This design was run with a modified .lib file in place of the original IHP SG13G2 PDK's. Gate delays, capacitances and power were changed (see the excerpt below), so these are not the results of the original IHP SG13G2. The PDK's .lef, .gds and wire RC files are unchanged.

`config.mk`:
```
export PLATFORM = ihp-sg13g2
export DESIGN_NAME = bus_fabric_param
export DESIGN_NICKNAME = d
export VERILOG_FILES = /design/src/rtl/bus_fabric_pkg.sv /design/src/rtl/bus_rr_arbiter.sv /design/src/rtl/bus_fabric_param.sv
export SDC_FILE = /design/constraint.sdc
export NUM_CORES = 1
export LEC_CHECK = 0
export ABC_AREA = 1
export BUFFER_PORTS_ARGS = -buffer_cell sg13g2_buf_2
export CAP_MARGIN = 20
export CORE_UTILIZATION = 35
export DETAILED_ROUTE_END_ITERATION = 12
export GPL_ROUTABILITY_DRIVEN = 1
export GPL_TIMING_DRIVEN = 0
export LIB_FILES = /design/modified/sg13g2_stdcell_typ_1p20V_25C.lib
export PLACE_DENSITY = 0.9
export SLEW_MARGIN = 25
export SYNTH_ARGS = -nofsm -noshare
export SYNTH_HDL_FRONTEND = slang
export SYNTH_SLANG_ARGS = --single-unit
export TNS_END_PERCENT = 20
```
`constraint.sdc`:
```
create_clock -name clk -period 1.85 [get_ports clk]
set_input_delay 0.37 -clock clk [delete_from_list [all_inputs] [get_ports clk]]
set_output_delay 0.37 -clock clk [all_outputs]
set_load 0.02 [all_outputs]
```
`src/rtl/bus_fabric_pkg.sv`:
```
// Shared types and decode constants for bus_fabric_param.
// BUS_ADDR / BUS_DATA normally come from bus.h; 32-bit defaults apply when it is not included.
`ifndef BUS_ADDR
`define BUS_ADDR 32
`endif
`ifndef BUS_DATA
`define BUS_DATA 32
`endif

package bus_fabric_pkg;

  typedef enum logic [1:0] {
    IDLE  = 2'd0,
    GRANT = 2'd1,
    BUSY  = 2'd2
  } bus_fsm_e;

  localparam int ADDR_W   = `BUS_ADDR;
  localparam int DATA_W   = `BUS_DATA;
  localparam int ADDR_MSB = ADDR_W - 1;

  localparam logic [DATA_W-1:0] ERR_RDATA = '0;

endpackage

```
`src/rtl/bus_rr_arbiter.sv`:
```
// Round-robin arbiter: search starts one past last_owner and wraps to 0.
module bus_rr_arbiter #(
  parameter int N_MASTERS = 2
) (
  input  logic [N_MASTERS-1:0]         req,
  input  logic [$clog2(N_MASTERS)-1:0] last_owner,
  input  logic                         en,
  output logic [N_MASTERS-1:0]         gnt,
  output logic [$clog2(N_MASTERS)-1:0] idx
);

  localparam int IW = $clog2(N_MASTERS);

  int   cand;
  logic found;

  always_comb begin
    gnt   = '0;
    idx   = '0;
    cand  = 0;
    found = 1'b0;
    for (int i = 1; i <= N_MASTERS; i++) begin
      cand = int'(last_owner) + i;
      if (cand >= N_MASTERS) cand = cand - N_MASTERS;
      if (en && !found && req[IW'(cand)]) begin
        found             = 1'b1;
        gnt[IW'(cand)]    = 1'b1;
        idx               = IW'(cand);
      end
    end
  end

endmodule

```
`src/rtl/bus_fabric_param.sv`:
```
// Shared-bus fabric: N masters, M slaves, round-robin grant held per transaction.
// Define BUS_TIMEOUT_EN to add the slave-ready timeout error response.
//
// state | meaning
// IDLE  | no owner; arbitrate pending requests
// GRANT | owner granted, waiting for its address strobe
// BUSY  | transaction issued; routing response from the latched slave
module bus_fabric_param
  import bus_fabric_pkg::*;
#(
  parameter int N_MASTERS      = 2,
  parameter int N_SLAVES       = 5,
  parameter int SEL_W          = 4,
  parameter int TIMEOUT_CYCLES = 255
) (
  input  logic                                 clk,
  input  logic                                 rst,
  input  logic [N_MASTERS-1:0]                 req_m,
  input  logic [N_MASTERS-1:0][`BUS_ADDR-1:0]  addr_m,
  input  logic [N_MASTERS-1:0][`BUS_DATA-1:0]  wr_data_m,
  input  logic [N_MASTERS-1:0]                 we_m,
  input  logic [N_MASTERS-1:0][3:0]            sel_m,
  input  logic [N_MASTERS-1:0]                 addr_strobe_m,
  output logic [N_MASTERS-1:0]                 grant_m,
  output logic [`BUS_ADDR-1:0]                 addr_o,
  output logic [`BUS_DATA-1:0]                 data_o,
  output logic [3:0]                           sel_o,
  output logic                                 we_o,
  output logic                                 addr_strobe_o,
  output logic [N_SLAVES-1:0]                  c_en_s,
  input  logic [N_SLAVES-1:0][`BUS_DATA-1:0]   rd_data_s,
  input  logic [N_SLAVES-1:0]                  ready_s,
  output logic [`BUS_DATA-1:0]                 rd_data_o,
  output logic                                 ready_o,
  output logic                                 err_o
);

  localparam int IW = $clog2(N_MASTERS);
  localparam logic [SEL_W:0] SLV_LIMIT = (SEL_W+1)'(N_SLAVES);

  if (N_MASTERS < 2 || N_MASTERS > 8 || N_SLAVES < 1 || N_SLAVES > 16 ||
      (1 << SEL_W) < N_SLAVES || TIMEOUT_CYCLES < 1) begin : g_bad_cfg
    $error("bus_fabric_param: unsupported parameter set");
  end

  bus_fsm_e             state_q;
  logic [N_MASTERS-1:0] grant_q;
  logic [IW-1:0]        owner_q;
  logic [IW-1:0]        last_q;
  logic [SEL_W-1:0]     slv_idx_q;
  logic                 mapped_q;

  logic [N_MASTERS-1:0] arb_gnt;
  logic [IW-1:0]        arb_idx;
  logic                 owner_valid;
  logic                 own_req;
  logic [SEL_W-1:0]     sel_live;
  logic                 mapped_live;
  logic                 ready_sel;
  logic [`BUS_DATA-1:0] rd_sel;
  logic                 timeout_hit;

  bus_rr_arbiter #(.N_MASTERS(N_MASTERS)) u_arb (
    .req        (req_m),
    .last_owner (last_q),
    .en         (state_q == IDLE),
    .gnt        (arb_gnt),
    .idx        (arb_idx)
  );

  assign owner_valid = (state_q != IDLE);
  assign grant_m     = grant_q;

  always_comb begin
    addr_o        = '0;
    data_o        = '0;
    sel_o         = '0;
    we_o          = 1'b0;
    addr_strobe_o = 1'b0;
    own_req       = 1'b0;
    for (int i = 0; i < N_MASTERS; i++) begin
      if (owner_valid && owner_q == IW'(i)) begin
        addr_o        = addr_m[i];
        data_o        = wr_data_m[i];
        sel_o         = sel_m[i];
        we_o          = we_m[i];
        addr_strobe_o = addr_strobe_m[i];
        own_req       = req_m[i];
      end
    end
  end

  assign sel_live    = addr_o[ADDR_MSB -: SEL_W];
  assign mapped_live = ({1'b0, sel_live} < SLV_LIMIT);

  always_comb begin
    c_en_s = '0;
    for (int k = 0; k < N_SLAVES; k++)
      c_en_s[k] = owner_valid && mapped_live && (sel_live == SEL_W'(k));
  end

  // Response path follows the slave latched at the strobe, not the live address.
  always_comb begin
    ready_sel = 1'b0;
    rd_sel    = '0;
    for (int k = 0; k < N_SLAVES; k++) begin
      if (slv_idx_q == SEL_W'(k)) begin
        ready_sel = ready_s[k];
        rd_sel    = rd_data_s[k];
      end
    end
  end

`ifdef BUS_TIMEOUT_EN
  localparam int TW = $clog2(TIMEOUT_CYCLES + 1);
  logic [TW-1:0] wait_cnt_q;

  always_ff @(posedge clk) begin
    if (rst || state_q != BUSY) wait_cnt_q <= '0;
    else if (!ready_sel)        wait_cnt_q <= wait_cnt_q + 1'b1;
  end

  // Fires on the TIMEOUT_CYCLES-th BUSY cycle without ready.
  assign timeout_hit = (wait_cnt_q == TW'(TIMEOUT_CYCLES - 1));
`else
  assign timeout_hit = 1'b0;
`endif

  always_comb begin
    ready_o   = 1'b0;
    err_o     = 1'b0;
    rd_data_o = ERR_RDATA;
    if (state_q == BUSY) begin
      if (!mapped_q) begin
        ready_o = 1'b1;
        err_o   = 1'b1;
      end else if (ready_sel) begin
        ready_o   = 1'b1;
        rd_data_o = rd_sel;
      end else if (timeout_hit) begin
        ready_o = 1'b1;
        err_o   = 1'b1;
      end else begin
        rd_data_o = rd_sel;
      end
    end
  end

  always_ff @(posedge clk) begin
    if (rst) begin
      state_q   <= IDLE;
      grant_q   <= '0;
      owner_q   <= '0;
      last_q    <= IW'(N_MASTERS - 1);
      slv_idx_q <= '0;
      mapped_q  <= 1'b0;
    end else begin
      case (state_q)
        IDLE: begin
          if (|req_m) begin
            grant_q <= arb_gnt;
            owner_q <= arb_idx;
            state_q <= GRANT;
          end
        end
        GRANT: begin
          if (addr_strobe_o) begin
            slv_idx_q <= sel_live;
            mapped_q  <= mapped_live;
            state_q   <= BUSY;
          end else if (!own_req) begin
            grant_q <= '0;
            state_q <= IDLE;
          end
        end
        BUSY: begin
          if (ready_o) begin
            last_q  <= owner_q;
            grant_q <= '0;
            state_q <= IDLE;
          end
        end
        default: begin
          grant_q <= '0;
          state_q <= IDLE;
        end
      endcase
    end
  end

endmodule

```
`ihp-sg13g2_excerpts/config.mk`:
```
# Some lines of ihp-sg13g2/config.mk
# The design's config.mk overrides what is set with ?=.
export DONT_USE_CELLS += \
sg13g2_lgcp_1 \
sg13g2_sighold \
sg13g2_slgcp_1 \
sg13g2_dfrbp_2
export CORE_MARGIN ?= 17.5
export PLACE_DENSITY ?= 0.65
export MIN_ROUTING_LAYER    ?= Metal2
export MAX_ROUTING_LAYER    ?= Metal5
```
`ihp-sg13g2_excerpts/tech.lef`:
```
# Some lines of ihp-sg13g2/lef/sg13g2_tech.lef
LAYER Metal2
  TYPE ROUTING ;
  DIRECTION VERTICAL ;
  PITCH 0.48 ;
  WIDTH 0.20 ;
END Metal2
LAYER Metal3
  TYPE ROUTING ;
  DIRECTION HORIZONTAL ;
  PITCH 0.42 ;
  WIDTH 0.20 ;
END Metal3
LAYER Metal4
  TYPE ROUTING ;
  DIRECTION VERTICAL ;
  PITCH 0.48 ;
  WIDTH 0.20 ;
END Metal4
LAYER Metal5
  TYPE ROUTING ;
  DIRECTION HORIZONTAL ;
  PITCH 0.42 ;
  WIDTH 0.20 ;
END Metal5
# Some lines of ihp-sg13g2/lef/sg13g2_stdcell.lef
SITE CoreSite
  CLASS CORE ;
  SIZE 0.48 BY 3.78 ;
END CoreSite
```
`ihp-sg13g2_excerpts/setRC.tcl`:
```
# Some lines of ihp-sg13g2/setRC.tcl
# kohm/um and pF/um, for estimates until the routed wires are extracted.
set_layer_rc -layer Metal2 -resistance 2.53519E-03 -capacitance 1.69121E-04
set_layer_rc -layer Metal3 -resistance 1.54329E-03 -capacitance 1.82832E-04
set_layer_rc -layer Metal4 -resistance 6.31424E-04 -capacitance 1.66454E-04
set_layer_rc -layer Metal5 -resistance 6.84051E-04 -capacitance 8.57431E-05
set_wire_rc -signal -resistance 2.07259E-03 -capacitance 1.73072E-04
set_wire_rc -clock -resistance 2.48603E-03 -capacitance 1.44812E-04
```
`ihp-sg13g2_excerpts/modified/cells.lib`:
```
/* modified .lib (not the original values) */
/* Excerpt of the modified library that the flow read. It holds, for a selection of cell families,
   the type with the most instances after synthesis of the first run. Some cells of the worst setup
   path after layout of the first run are included. Some of that path's arcs have their delay table,
   with only the index points near the path's slews and loads. Further tables are examples, with
   their first few index points only. Other cells, attributes and tables are omitted. */
/* /design/modified/sg13g2_stdcell_typ_1p20V_25C.lib (modified) */
library (sg13g2_stdcell_typ_1p20V_25C) {
  delay_model : table_lookup;
  capacitive_load_unit (1,pf);
  leakage_power_unit : "1pW";
  time_unit : "1ns";
  voltage_unit : "1V";
  nom_voltage : 1.2;
  power_lut_template (POWER_7x7ds1) {
    variable_1 : input_transition_time;
    variable_2 : total_output_net_capacitance;
  }
  lu_table_template (TIMING_DELAY_7x7ds1) {
    variable_1 : input_net_transition;
    variable_2 : total_output_net_capacitance;
  }
  power_lut_template (passive_POWER_7x1ds1) {
    variable_1 : input_transition_time;
  }
  cell (sg13g2_a21oi_1) {
    area : 9.072;
    pin (Y) {
      direction : "output";
      function : "!((A1*A2)+B1)";
      timing () {
        related_pin : "A1";
        timing_sense : negative_unate;
        timing_type : combinational;
        cell_rise (TIMING_DELAY_7x7ds1) {
          index_1 ("0.0186, 0.0966, 0.174");
          index_2 ("0.001, 0.0234");
          values ( \
            "0.0389355, 0.148323", \
            "0.0602977, 0.175264", \
            "0.0719914, 0.197915" \
          );
        }
      }
    }
    pin (A1) {
      direction : "input";
      capacitance : 0.00271253;
    }
    pin (A2) {
      direction : "input";
      capacitance : 0.00274454;
    }
    pin (B1) {
      direction : "input";
      capacitance : 0.00259046;
    }
  }
  cell (sg13g2_a22oi_1) {
    area : 10.8486;
    cell_leakage_power : 166.638;
    pin (Y) {
      direction : "output";
      function : "!((A1*A2)+(B1*B2))";
      internal_power () {
        related_pin : "B2";
        rise_power (POWER_7x7ds1) {
          index_1 ("0.0186, 0.0966, 0.174");
          index_2 ("0.001, 0.0234");
          values ( \
            "0.00385925, 0.00422367", \
            "0.00346432, 0.00388644", \
            "0.00354248, 0.0038575" \
          );
        }
      }
    }
    pin (A1) {
      direction : "input";
      capacitance : 0.00279325;
    }
    pin (A2) {
      direction : "input";
      capacitance : 0.00278612;
    }
    pin (B1) {
      direction : "input";
      capacitance : 0.00273408;
    }
    pin (B2) {
      direction : "input";
      capacitance : 0.00271385;
    }
  }
  cell (sg13g2_buf_2) {
    area : 9.072;
    cell_leakage_power : 114.373;
    pin (X) {
      direction : "output";
      function : "A";
      timing () {
        related_pin : "A";
        timing_sense : positive_unate;
        timing_type : combinational;
        cell_rise (TIMING_DELAY_7x7ds1) {
          index_1 ("0.0186, 0.0966");
          index_2 ("0.001, 0.0468");
          values ( \
            "0.045976, 0.103486", \
            "0.0766769, 0.135073" \
          );
        }
      }
    }
    pin (A) {
      direction : "input";
      capacitance : 0.00259307;
    }
  }
  cell (sg13g2_dfrbpq_1) {
    area : 48.9888;
    cell_leakage_power : 336.941;
    pin (Q) {
      direction : "output";
      function : "IQ";
      timing () {
        related_pin : "CLK";
        timing_sense : non_unate;
        timing_type : rising_edge;
        cell_rise (TIMING_DELAY_7x7ds1) {
          index_1 ("0.0186, 0.0966");
          index_2 ("0.0234, 0.039");
          values ( \
            "0.152874, 0.182762", \
            "0.179194, 0.209162" \
          );
        }
      }
    }
    pin (CLK) {
      direction : "input";
      capacitance : 0.00207726;
      internal_power () {
        rise_power (passive_POWER_7x1ds1) {
          index_1 ("0.0186, 0.0966, 0.174");
          values ( \
            "0.0114887, 0.0110869, 0.0111144" \
          );
        }
      }
    }
    pin (D) {
      direction : "input";
      capacitance : 0.00106471;
    }
    pin (RESET_B) {
      direction : "input";
      capacitance : 0.00381499;
    }
    ff (IQ,IQN) {
      clear : "RESET_B'";
      clocked_on : "CLK";
      next_state : "D";
    }
  }
  cell (sg13g2_inv_1) {
    area : 5.4432;
    cell_leakage_power : 64.2633;
    pin (Y) {
      direction : "output";
      function : "!(A)";
      timing () {
        related_pin : "A";
        timing_sense : negative_unate;
        timing_type : combinational;
        cell_fall (TIMING_DELAY_7x7ds1) {
          index_1 ("0.0186, 0.0966, 0.174");
          index_2 ("0.001, 0.0234");
          values ( \
            "0.0178954, 0.0649334", \
            "0.0357158, 0.106065", \
            "0.0453661, 0.136706" \
          );
        }
      }
      internal_power () {
        related_pin : "A";
        rise_power (POWER_7x7ds1) {
          index_1 ("0.0186, 0.0966, 0.174");
          index_2 ("0.001, 0.0234");
          values ( \
            "0.00221682, 0.00285069", \
            "0.00221616, 0.00249784", \
            "0.00248404, 0.00241652" \
          );
        }
      }
    }
    pin (A) {
      direction : "input";
      capacitance : 0.00298215;
    }
  }
  cell (sg13g2_inv_4) {
    area : 10.8864;
    pin (Y) {
      direction : "output";
      function : "!(A)";
      timing () {
        related_pin : "A";
        timing_sense : negative_unate;
        timing_type : combinational;
        cell_rise (TIMING_DELAY_7x7ds1) {
          index_1 ("0.0966, 0.174, 0.3294");
          index_2 ("0.001, 0.0936, 0.156");
          values ( \
            "0.0279594, 0.114142, 0.154719", \
            "0.0341738, 0.144306, 0.18976", \
            "0.0413591, 0.190974, 0.248225" \
          );
        }
      }
    }
    pin (A) {
      direction : "input";
      capacitance : 0.0116699;
    }
  }
  cell (sg13g2_nand2_1) {
    area : 7.2576;
    cell_leakage_power : 50.3723;
    pin (Y) {
      direction : "output";
      function : "!(A*B)";
    }
    pin (A) {
      direction : "input";
      capacitance : 0.00291479;
    }
    pin (B) {
      direction : "input";
      capacitance : 0.0030079;
    }
  }
  cell (sg13g2_nand2_2) {
    area : 10.8864;
    pin (Y) {
      direction : "output";
      function : "!(A*B)";
      timing () {
        related_pin : "A";
        timing_sense : negative_unate;
        timing_type : combinational;
        cell_fall (TIMING_DELAY_7x7ds1) {
          index_1 ("0.0186, 0.0966");
          index_2 ("0.001, 0.0468");
          values ( \
            "0.0258159, 0.119493", \
            "0.0452577, 0.157993" \
          );
        }
      }
    }
    pin (A) {
      direction : "input";
      capacitance : 0.00564754;
    }
    pin (B) {
      direction : "input";
      capacitance : 0.00577026;
    }
  }
  cell (sg13g2_nor2_1) {
    area : 7.2576;
    pin (Y) {
      direction : "output";
      function : "!(A+B)";
      timing () {
        related_pin : "B";
        timing_sense : negative_unate;
        timing_type : combinational;
        cell_rise (TIMING_DELAY_7x7ds1) {
          index_1 ("0.0186, 0.0966");
          index_2 ("0.001, 0.0234, 0.039");
          values ( \
            "0.025165, 0.119198, 0.183164", \
            "0.041406, 0.144263, 0.208301" \
          );
        }
      }
    }
    pin (A) {
      direction : "input";
      capacitance : 0.00304068;
    }
    pin (B) {
      direction : "input";
      capacitance : 0.00291906;
    }
  }
  cell (sg13g2_nor2b_1) {
    area : 9.072;
    cell_leakage_power : 161.52;
    pin (Y) {
      direction : "output";
      function : "!(A+!B_N)";
    }
    pin (A) {
      direction : "input";
      capacitance : 0.00292348;
    }
    pin (B_N) {
      direction : "input";
      capacitance : 0.00226593;
    }
  }
  cell (sg13g2_o21ai_1) {
    area : 9.072;
    cell_leakage_power : 88.648;
    pin (Y) {
      direction : "output";
      function : "!((A1+A2)*B1)";
      timing () {
        related_pin : "A1";
        timing_sense : negative_unate;
        timing_type : combinational;
        cell_rise (TIMING_DELAY_7x7ds1) {
          index_1 ("0.0186, 0.0966, 0.174");
          index_2 ("0.001, 0.0234");
          values ( \
            "0.078873, 0.26388", \
            "0.112511, 0.302118", \
            "0.134383, 0.334843" \
          );
        }
      }
    }
    pin (A1) {
      direction : "input";
      capacitance : 0.00330412;
    }
    pin (A2) {
      direction : "input";
      capacitance : 0.00327379;
    }
    pin (B1) {
      direction : "input";
      capacitance : 0.00314544;
    }
  }
  cell (sg13g2_tiehi) {
    area : 7.2576;
    cell_leakage_power : 42.9689;
    pin (L_HI) {
      direction : "output";
      function : "1";
    }
  }
}
```
Results with the modified .lib:
## The excerpt's cells in the synthesized netlist of the first run

Instances and area:

| cell type | count | total area (um2) |
|---|---|---|
| a22oi_1 | 109 | 1,182.5 |
| inv_1 | 83 | 451.8 |
| a21oi_1 | 36 | 326.6 |
| nor2b_1 | 32 | 290.3 |
| nor2_1 | 22 | 159.7 |
| buf_2 | 16 | 145.2 |
| nand2_1 | 13 | 94.3 |
| dfrbpq_1 | 10 | 489.9 |
| nand2_2 | 3 | 32.7 |
| inv_4 | 2 | 21.8 |
| o21ai_1 | 2 | 18.1 |
| tiehi | 1 | 7.3 |
| types not in the excerpt (10) | 78 | 883.6 |
| total | 407 | 4,103.7 |

## Worst setup path after layout of the first run, arc by arc

Loads are pin plus wire capacitance. Wire resistance can move a delay away from a plain table lookup.

- Kind: reg-to-output
- Clock arrival at the launching flip-flop: 0.1285 ns

Arc by arc:

| cell type | arc | edge in and out | wire delay to the input (ns) | input transition (ns) | load capacitance (pF) | arc delay (ns) |
|---|---|---|---|---|---|---|
| dfrbpq_1 | CLK -> Q | rise -> rise | 0.0000 | 0.0276 | 0.0246 | 0.1581 |
| inv_1 | A -> Y | rise -> fall | 0.0004 | 0.0731 | 0.0152 | 0.0703 |
| nor2_1 | B -> Y | fall -> rise | 0.0001 | 0.0565 | 0.0083 | 0.0650 |
| nand2_2 | A -> Y | rise -> fall | 0.0001 | 0.0629 | 0.0154 | 0.0697 |
| buf_1 | A -> X | fall -> fall | 0.0002 | 0.0580 | 0.0590 | 0.1665 |
| inv_4 | A -> Y | fall -> rise | 0.0018 | 0.1532 | 0.0416 | 0.0778 |
| buf_4 | A -> X | rise -> rise | 0.0004 | 0.0646 | 0.0183 | 0.0899 |
| buf_1 | A -> X | rise -> rise | 0.0001 | 0.0298 | 0.0410 | 0.1383 |
| a221oi_1 | B1 -> Y | rise -> fall | 0.0010 | 0.1412 | 0.0050 | 0.0906 |
| a21oi_1 | A1 -> Y | fall -> rise | 0.0000 | 0.0791 | 0.0076 | 0.0892 |
| buf_2 | A -> X | rise -> rise | 0.0001 | 0.0814 | 0.0287 | 0.1055 |

- Arrival time: 1.2541 ns
- Required time: 1.4800 ns
- Slack: 0.2259 ns

Results with the modified .lib:
==> flow_summary.json, run 1 <==
{
  "grt_usage_pct": 17.4,
  "cts_setup_buffers": 0,
  "critPathMaxStageDelay_ps": 170,
  "tightest_slew_ps": 206,
  "ctsResizeCount": 0,
  "rr_startpoint": "slv_idx_q[0]",
  "synth_warnings": 1,
  "r2r_slack_ps": 860,
  "wirelength_um": 28700,
  "root_buffer": "buf_4",
  "drc_errors": 0,
  "grt_pass1_vias": 4749,
  "cts_buffer_depth": 2,
  "crit_cells": 10,
  "core_area_um2": 11400,
  "io_buffers": 417,
  "row_count": 28,
  "path_buf_inv": 6,
  "final_nets": 1180,
  "reg2reg_to": "grant_m[0]",
  "hold_slack_ps": 228,
  "ys_ff_latch": 10,
  "hold_depth": 2,
  "wire_per_inst_um": 33.0,
  "tritoncts": "done",
  "globalplace.congestion": 0.753,
  "preCtsSetupSlack_ps": 384,
  "slew_headroom_pct": 91.8,
  "startpoint_type": "flop",
  "place_hpwl_um": 26400,
  "avgSynthCellArea_um2": 10.1,
  "syn_to_final_growth_pct": 101,
  "crit_slowest_cell": "buf_1",
  "synth_cells": 407,
  "die-area_um2": 20500,
  "syn_area_um2": 4110,
  "numCtsBuffers": 3,
  "critPathMaxFanout": 8,
  "antenna_found_initial": 0,
  "path_cells": "inv_1 > nor2_1 > nand2_2 > buf_1 > inv_4 > buf_4 > buf_1 > a221oi_1 > a21oi_1 > buf_2",
  "final_cell_mix": "buf_2 (433), a22oi_1 (109), inv_1 (83), buf_1 (49), a21oi_1 (36)",
  "path_common_cell": "buf_1",
  "fillCellCount": 578,
  "initial_utilization_pct": 35.9,
  "setup_viol": 0,
  "cpLargestDelayFamily": "buffers and inverters",
  "hold_buffers": 0,
  "whs_endpoint": "slv_idx_q[2]",
  "multi_input_area_um2": 2800,
  "postPlaceCellArea_um2": 8200,
  "drt_iter0_markers": 497,
  "worstSetupEndpointType": "output pin",
  "crit_type": "reg -> out",
  "h-tree-depth": 1,
  "regArea_um2": 490,
  "ys_area_um2": 4100,
  "rsz0062_at_grt": "false",
  "taps": 0,
  "hold_viol_final": 0,
  "routed_via_density": 5.86,
  "worst-r2r-cell-count": 12,
  "synth_seq_area_share_pct": 11.9,
  "postRouteAntennaNets": 0,
  "vdd_drop_max_mv": 2.21,
  "max_freq_ghz": 0.616,
  "first_pass_iters": 4,
  "die_h_um": 143,
  "setup_ws_ps": 226,
  "clock_sinks": 10,
  "design_area_um2": 8240,
  "critPathRequiredTime_ps": 1480,
  "die_w_um": 143,
  "arrival_ps": 1250,
  "worst_clock_skew_ps": 1.78,
  "grt_max_degree": 9,
  "hold_class": "reg -> reg",
  "power_mw": 1.03,
  "n_antenna_cell": 0,
  "p_leak_nw": 206,
  "overflow": 0,
  "io_pins": 420,
  "drive_above_1_share_pct": 52.6,
  "report.final.slew_viol_count": 0,
  "final_common_cell": "buf_2",
  "fanout_violations": 0,
  "max_cap_viol_count": 0,
  "ys_types": 22,
  "period_minus_slack_ps": 1620,
  "holdCritStartpoint": "slv_idx_q[2]",
  "setup_tns_ps": 0,
  "period_share_pct": 87.8,
  "p_per_area_nw_per_um2": 125,
  "clk_transition_reported_paths_ps": 30,
  "grt_first_pass_wirelength_um": 38300,
  "status": "finished, final reports clean",
  "clock_latency_ps": 130,
  "num_vias": 5096
}
[per-stage QoR]
step           std cells  util (%)
2_1_floorplan        416         -
3_3_place_gp         833      69.6
3_5_place_dp         866      71.7
4_1_cts              869      72.1
5_1_grt              869      72.1
6_report             869      72.1
[worst reg2reg max path, stage delays in order (launching register included)]
cell and delay (ps):
dfrbpq_1 150, inv_1 70, nor2_1 40, nand2_2 40, buf_1 190, nor2b_2 40, nor2_1 50, nand2_1 80
nor3_1 110, nor3_1 40, nor2b_1 50, nor2b_2 30, nor2b_2 30
[sequential cells by signal, summed over array words and instances, names as in the netlist]
register	count
state_q	2
owner_q	1
slv_idx_q	4
mapped_q	1
last_q	1
grant_m	1
[cells in the mapped netlist, drive strengths merged]
library cell	number	area, um2
tiehi	1	7.26
nand3	2	18.1
nand2b	1	9.07
nor3	15	136
a21oi	36	327
nor2	30	247
nand2	16	127
a221oi	27	392
buf	36	328
inv	85	474
a22oi	109	1180
dfrbpq	10	490
nor2b	36	341
o21ai	2	18.1
tielo	1	7.26
[layout make-up]
class	instances	area share, %
sequential	10	5.95
buffer	36	3.99
timing repair buffer	450	48.8
clock buffer	3	0.529
tie	11	0.969
inverter	85	5.75
multi-input combinational	274	34.0
[worst max path at each step]
stage	endpoint	startpoint	slack [ps]
after floorplan	c_en_s[2]	addr_m[60]	680
after global placement	rd_data_o[27]	slv_idx_q[0]	620
after detailed placement	rd_data_o[27]	slv_idx_q[0]	380
after CTS	rd_data_o[27]	slv_idx_q[0]	240
after global routing	rd_data_o[26]	slv_idx_q[0]	150
final	rd_data_o[27]	slv_idx_q[0]	230
[routing by layer]
layer	GRT usage [%]	wire length [um]	share of wire, %	vias to the layer above
Metal1	-	-	-	2385
Metal2	39.5	11500	40	2323
Metal3	30.1	14800	52	375
Metal4	0.954	2250	7.8	13
Metal5	0.195	109	0.38	-
[report_power, final]
part	switching, mW	internal [mW]
combinational	0.311	0.313
clock	0.0379	0.0498
sequential	0.00469	0.312
[logic make-up (layout without fill, tap and decap cells)]
| group | count (synthesis) | after routing | synth area share [%] |
|---|---|---|---|
| AND/OR/NAND/NOR | 100 | 100 | 21.4 |
| other | 2 | 11 | 0.354 |
| flip-flops | 10 | 10 | 11.9 |
| AO/OA/AOI/OAI | 174 | 174 | 46.8 |
| buffers and inverters | 121 | 574 | 19.5 |
Note: power is estimated with default switching activity, not from simulation.
==> run 2: changes to the inputs <==
--- a/config.mk
+++ b/config.mk
@@ -8,12 +8,12 @@
 export ABC_AREA = 1
 export BUFFER_PORTS_ARGS = -buffer_cell sg13g2_buf_2
 export CAP_MARGIN = 20
-export CORE_UTILIZATION = 35
+export CORE_UTILIZATION = 32
 export DETAILED_ROUTE_END_ITERATION = 12
 export GPL_ROUTABILITY_DRIVEN = 1
 export GPL_TIMING_DRIVEN = 0
 export LIB_FILES = /design/modified/sg13g2_stdcell_typ_1p20V_25C.lib
-export PLACE_DENSITY = 0.9
+export PLACE_DENSITY = 0.83
 export SLEW_MARGIN = 25
 export SYNTH_ARGS = -nofsm -noshare
 export SYNTH_HDL_FRONTEND = slang
==> constraint.sdc (replaced) <==
create_clock -name clk -period 1.5 [get_ports clk]
set_input_delay 0.3 -clock clk [delete_from_list [all_inputs] [get_ports clk]]
set_output_delay 0.3 -clock clk [all_outputs]
set_load 0.02 [all_outputs]
Results with the modified .lib:
==> flow_summary.json, run 2 (synthesis results as in run 1) <==
{
  "fanout_violations": 0,
  "p_per_area_nw_per_um2": 154,
  "report.final.slew_viol_count": 0,
  "taps": 0,
  "grt_max_degree": 9,
  "crit_type": "reg -> out",
  "regArea_um2": 490,
  "final_common_cell": "buf_2",
  "die-area_um2": 22000,
  "routed-wl-metal4_um": 1820,
  "grt_usage_pct": 16.6,
  "arrival_ps": 1090,
  "drive_above_1_share_pct": 52.9,
  "clock_latency_ps": 130,
  "hold_class": "reg -> reg",
  "clk_transition_reported_paths_ps": 30,
  "globalplace.congestion": 0.742,
  "cts_buffer_depth": 2,
  "first_pass_iters": 4,
  "h-tree-depth": 1,
  "final_cell_mix": "buf_2 (435), a22oi_1 (109), inv_1 (83), buf_1 (46), a21oi_1 (36)",
  "startpoint": "owner_q",
  "p_switching_uw": 436,
  "period_share_pct": 92.5,
  "io_buffers": 417,
  "multi_input_area_um2": 2800,
  "final_nets": 1180,
  "antenna_found_initial": 0,
  "holdCritStartpoint": "slv_idx_q[2]",
  "largest_registers": "slv_idx_q x4, state_q x2",
  "n_antenna_cell": 0,
  "core_area_um2": 12400,
  "largest_reg_flops": 4,
  "fillCellCount": 703,
  "worst_clock_skew_ps": 2.44,
  "path_common_cell": "buf_2",
  "p_leak_nw": 241,
  "hold_slack_ps": 227,
  "startpoint_type": "flop",
  "setup_tns_ps": 0,
  "route.metal3.wl_um": 15200,
  "wire_per_inst_um": 33.5,
  "period_minus_slack_ps": 1390,
  "critPathRequiredTime_ps": 1200,
  "regMostFlops": "slv_idx_q",
  "worstSetupEndpointType": "output pin",
  "slew_headroom_pct": 93.1,
  "grt_pass1_vias": 4658,
  "overflow": 0,
  "row_count": 29,
  "die_h_um": 148,
  "cts_setup_buffers": 0,
  "place_hpwl_um": 26800,
  "intPower_uw": 833,
  "hold_viol_final": 0,
  "worst-r2r-cell-count": 12,
  "cpLargestDelayFamily": "buffers and inverters",
  "p_sw_share_pct": 34.3,
  "max_freq_ghz": 0.721,
  "path_buf_inv": 7,
  "top_layer": "Metal5",
  "seq_power_share_pct": 30.7,
  "initial_utilization_pct": 33.2,
  "path_cells": "nor2b_2 > buf_8 > buf_2 > buf_1 > buf_2 > buf_1 > a22oi_1 > inv_1 > buf_2",
  "hold_depth": 2,
  "fin_util_pct": 66.7,
  "numCtsBuffers": 3,
  "crit_slowest_cell": "dfrbpq_1",
  "routed_via_density": 5.68,
  "max_cap_viol_count": 0,
  "rsz0062_at_grt": "false",
  "clock_sinks": 10,
  "wirelength_um": 29100,
  "drc_errors": 0,
  "vdd_drop_max_mv": 1.94,
  "grt_first_pass_wirelength_um": 39100,
  "setup_viol": 0,
  "postRouteAntennaNets": 0,
  "tightest_slew_ps": 172,
  "whs_endpoint": "slv_idx_q[2]",
  "pwr-share-comb_pct": 60.8,
  "root_buffer": "buf_4",
  "reg2reg_to": "grant_m[0]",
  "critPathMaxStageDelay_ps": 160,
  "die_w_um": 148,
  "drt_iter0_markers": 373,
  "clockPowerShare_pct": 8.5,
  "tritoncts": "done",
  "status": "finished, final reports clean",
  "r2r_slack_ps": 600,
  "critPathMaxFanout": 8,
  "wl_metal2_um": 11900,
  "num_vias": 4938,
  "syn_to_final_growth_pct": 101,
  "rr_startpoint": "slv_idx_q[0]",
  "io_pins": 420
}
## run 2: changes by cell type in the layout (fill, tap and decap cells not counted)
cell / before / now
buf_2: 433 / 435
buf_4: 6 / 7
buf_1: 49 / 46
## run 2: power groups by stage
stage / registers [mW] / clock network, mW / logic, mW
floorplan: 0.393 / 0 / 0.352
global placement: 0.393 / 0 / 0.718
detailed placement: 0.394 / 0 / 0.757
CTS: 0.390 / 0.112 / 0.759
global route: 0.391 / 0.119 / 0.825
finish: 0.390 / 0.108 / 0.772
## run 2: per-layer routing
metal / vias to the layer above / track usage (%)
Metal5: - / 0
Metal4: 10 / 0.420
Metal3: 285 / 29.7
Metal2: 2253 / 37.1
Metal1: 2390 / -
## run 2: repair_timing
action	in CTS	in global routing
endpoints found under the setup margin	13	16
hold endpoints to repair	0	0
resized for setup	1	3
hold buffers	0	0
gates cloned	0	0
## run 2: how the worst max path moves through the flow
stage / to / slack (ps) / cells past startpoint
global route: rd_data_o[26] / 30 / 10
floorplan: c_en_s[2] / 470 / 3
global placement: rd_data_o[27] / 340 / 8
detailed placement: rd_data_o[27] / 120 / 10
CTS: rd_data_o[27] / 30 / 10
finish: addr_o[18] / 110 / 9
## run 2: area by class of cell
cell class,count,area share (%)
tie cells,11,0.968
multi-input cells,274,34.0
repair buffers,450,48.9
clock buffers,3,0.528
inverters,85,5.74
flip-flops and latches,10,5.94
plain buffers,36,3.98
## run 2: metrics by stage
| stage | std cells | power, mW | cell area (um2) | worst slack (ps) |
|---|---|---|---|---|
| CTS | 869 | 1.26 | 8240 | 32.9 |
| detailed placement | 866 | 1.15 | 8200 | 116 |
| global route | 869 | 1.34 | 8250 | 33.6 |
| finish | 869 | 1.27 | 8250 | 113 |
| global placement | 833 | 1.11 | 7960 | 341 |
| floorplan | 416 | 0.745 | 4170 | 469 |
## run 2: worst register-to-register path, stage by stage (launching register included)
cell and delay [ps]:
dfrbpq_1 150, inv_1 70, nor2_1 40, nand2_2 40, buf_4 110, nor2b_2 20, nor2_1 40, nand2_1 70
nor3_1 120, nor3_1 50, nor2b_1 50, nor2b_2 30, nor2b_2 20
==> run 3: changes to the inputs <==
--- a/config.mk
+++ b/config.mk
@@ -5,15 +5,14 @@
 export SDC_FILE = /design/constraint.sdc
 export NUM_CORES = 1
 export LEC_CHECK = 0
-export ABC_AREA = 1
 export BUFFER_PORTS_ARGS = -buffer_cell sg13g2_buf_2
 export CAP_MARGIN = 20
-export CORE_UTILIZATION = 32
+export CORE_UTILIZATION = 35
 export DETAILED_ROUTE_END_ITERATION = 12
 export GPL_ROUTABILITY_DRIVEN = 1
 export GPL_TIMING_DRIVEN = 0
 export LIB_FILES = /design/modified/sg13g2_stdcell_typ_1p20V_25C.lib
-export PLACE_DENSITY = 0.83
+export PLACE_DENSITY = 0.84
 export SLEW_MARGIN = 25
 export SYNTH_ARGS = -nofsm -noshare
 export SYNTH_HDL_FRONTEND = slang
Results with the modified .lib:
==> flow_summary.json, run 3 <==
{
  "core_area_um2": 13200,
  "final_cell_mix": "buf_2 (442), a21oi_1 (109), nand2_1 (74), buf_1 (70), nand2b_1 (69)",
  "fanout_violations": 0,
  "fillCellCount": 721,
  "first_pass_iters": 5,
  "period_share_pct": 94.9,
  "startpoint_type": "flop",
  "root_buffer": "buf_4",
  "period_minus_slack_ps": 1420,
  "largest_registers": "slv_idx_q x4, state_q x2",
  "clockPowerShare_pct": 7.4,
  "routed-wl-metal4_um": 1570,
  "preCtsSetupSlack_ps": 81.2,
  "drc_errors": 0,
  "syn_area_um2": 4810,
  "synthFlopType": "dfrbpq_1",
  "hold_viol_final": 0,
  "hold_class": "reg -> reg",
  "die_w_um": 152,
  "die_h_um": 152,
  "wire_per_inst_um": 29.9,
  "yosysMostFrequentCell": "a21oi_1",
  "die-area_um2": 23200,
  "syn_to_final_growth_pct": 88.5,
  "rr_startpoint": "slv_idx_q[0]",
  "yosysTopAreaCell": "a21oi_1",
  "row_count": 30,
  "p_leak_nw": 241,
  "arrival_ps": 1120,
  "n_antenna_cell": 0,
  "report.final.slew_viol_count": 0,
  "cts_buffer_depth": 2,
  "rsz0062_at_grt": "true",
  "antenna_found_initial": 0,
  "crit_type": "reg -> out",
  "tightest_slew_ps": 231,
  "wl_metal2_um": 12200,
  "grt_max_degree": 9,
  "hold_buffers": 0,
  "clock_sinks": 10,
  "drt_iter0_markers": 390,
  "postPlaceCellArea_um2": 8980,
  "setup_viol": 0,
  "p_switching_uw": 572,
  "p_sw_share_pct": 38.2,
  "regMostFlops": "slv_idx_q",
  "clk_transition_reported_paths_ps": 30,
  "synth_common_cells": "a21oi_1 (109), nand2_1 (74), nand2b_1 (69)",
  "synth_cells": 475,
  "vdd_drop_max_mv": 3.41,
  "worst_clock_skew_ps": 1.30,
  "seq_power_share_pct": 26.7,
  "io_pins": 420,
  "avgSynthCellArea_um2": 10.1,
  "io_buffers": 418,
  "largest_reg_flops": 4,
  "ys_types": 24,
  "critPathRequiredTime_ps": 1200,
  "synth_warnings": 1,
  "grt_usage_pct": 15.4,
  "overflow": 0,
  "design_area_um2": 9060,
  "drive_above_1_share_pct": 47.5,
  "initial_utilization_pct": 36.4,
  "critPathMaxFanout": 8,
  "route.metal3.wl_um": 14500,
  "yosys-top-cells-area": "a21oi_1 (21%), nand2b_1 (13%), nand2_1 (11%)",
  "num_vias": 5378,
  "synth_top_area_share_pct": 20.6,
  "max_cap_viol_count": 0,
  "intPower_uw": 924,
  "numCtsBuffers": 3,
  "grt_first_pass_wirelength_um": 39700,
  "ys_ff_latch": 10,
  "worstSetupEndpointType": "output pin",
  "startpoint": "owner_q",
  "globalplace.congestion": 0.743,
  "routed_via_density": 5.67,
  "status": "finished, final reports clean",
  "synth_seq_area_share_pct": 10.2,
  "holdCritStartpoint": "grant_m[0]",
  "max_freq_ghz": 0.702,
  "slew_headroom_pct": 90.8,
  "grt_pass1_vias": 5062,
  "place_hpwl_um": 25800,
  "setup_ws_ps": 75.9,
  "pwr-share-comb_pct": 65.9,
  "clock_latency_ps": 130,
  "final_common_cell": "buf_2",
  "wirelength_um": 28400,
  "hold_depth": 2,
  "final_nets": 1260,
  "postRouteAntennaNets": 0,
  "p_per_area_nw_per_um2": 165,
  "taps": 0,
  "h-tree-depth": 1,
  "worst-r2r-cell-count": 5,
  "tritoncts": "done"
}
run 3: changes by cell type in the layout (fill, tap and decap cells not counted), moves of 24 or more:
cell,change
inv_1,-76
a22oi_1,-74
a21oi_1,+73
nand2b_1,+68
nand2_1,+61
and2_1,+35
nor2b_1,-27
buf_1,+24
run 3: final timing paths:
check,slack (ps),endpoint
worst max register to register,600,last_q
worst min register to register,220,grant_m[0]
worst max-delay path,80,data_o[25]
worst min-delay path,220,grant_m[0]
run 3: through the flow:
step	power (mW)	hold slack, ps	TNS [ps]	cells	util (%)
5_1_grt	1.58	245	-1.31	949	68.5
3_5_place_dp	1.37	217	0	945	67.9
6_report	1.50	223	0	949	68.5
2_1_floorplan	0.873	208	0	484	-
3_3_place_gp	1.32	223	0	902	65.5
4_1_cts	1.48	223	0	948	68.2
run 3: kinds of logic (layout without fill, tap and decap cells):
| logic type | Yosys count | after routing | share of synthesized area, % |
|---|---|---|---|
| DFF | 10 | 10 | 10.2 |
| muxes | 7 | 7 | 2.64 |
| AOI/OAI and AO/OA | 179 | 179 | 38.8 |
| and+or+nand+nor | 219 | 219 | 39.0 |
| buffers and inverters | 58 | 523 | 9.02 |
| other | 2 | 11 | 0.302 |
run 3: worst max-delay path, cell delays in order, from the launching register on:
cell	delay (ps)
dfrbpq_1	120
buf_2	90
buf_2	80
buf_2	90
buf_2	80
buf_2	90
buf_1	110
buf_4	110
nand2_1	60
a21oi_1	80
buf_2	100
run 3: metal layers:
layer	part of all wire, %	global-route usage [%]
Metal2	43	35.2
Metal3	51	27.1
Metal4	5.5	0.118
Metal5	0.13	0
run 3: final cells by class:
| cell class | instances | area [um2] | share of cell area [%] |
|---|---|---|---|
| timing repair buffer | 462 | 4140 | 45.7 |
| buffer | 51 | 396 | 4.37 |
| tie | 11 | 79.8 | 0.881 |
| clock buffer | 3 | 43.5 | 0.481 |
| multi-input combinational | 405 | 3880 | 42.8 |
| sequential | 10 | 490 | 5.41 |
| inverter | 7 | 38.1 | 0.421 |
run 3: power by group through the flow:
stage	registers, mW	logic (mW)	clock network, mW
3_3_place_gp	0.403	0.915	0
5_1_grt	0.401	1.06	0.123
2_1_floorplan	0.402	0.471	0
4_1_cts	0.399	0.969	0.114
6_report	0.399	0.986	0.111
3_5_place_dp	0.403	0.967	0
run 3: repair_timing:
item	4_1_cts	5_1_grt
setup endpoints to repair	31	66
pin swaps	0	1
gates resized for setup	3	10
setup buffers	0	1
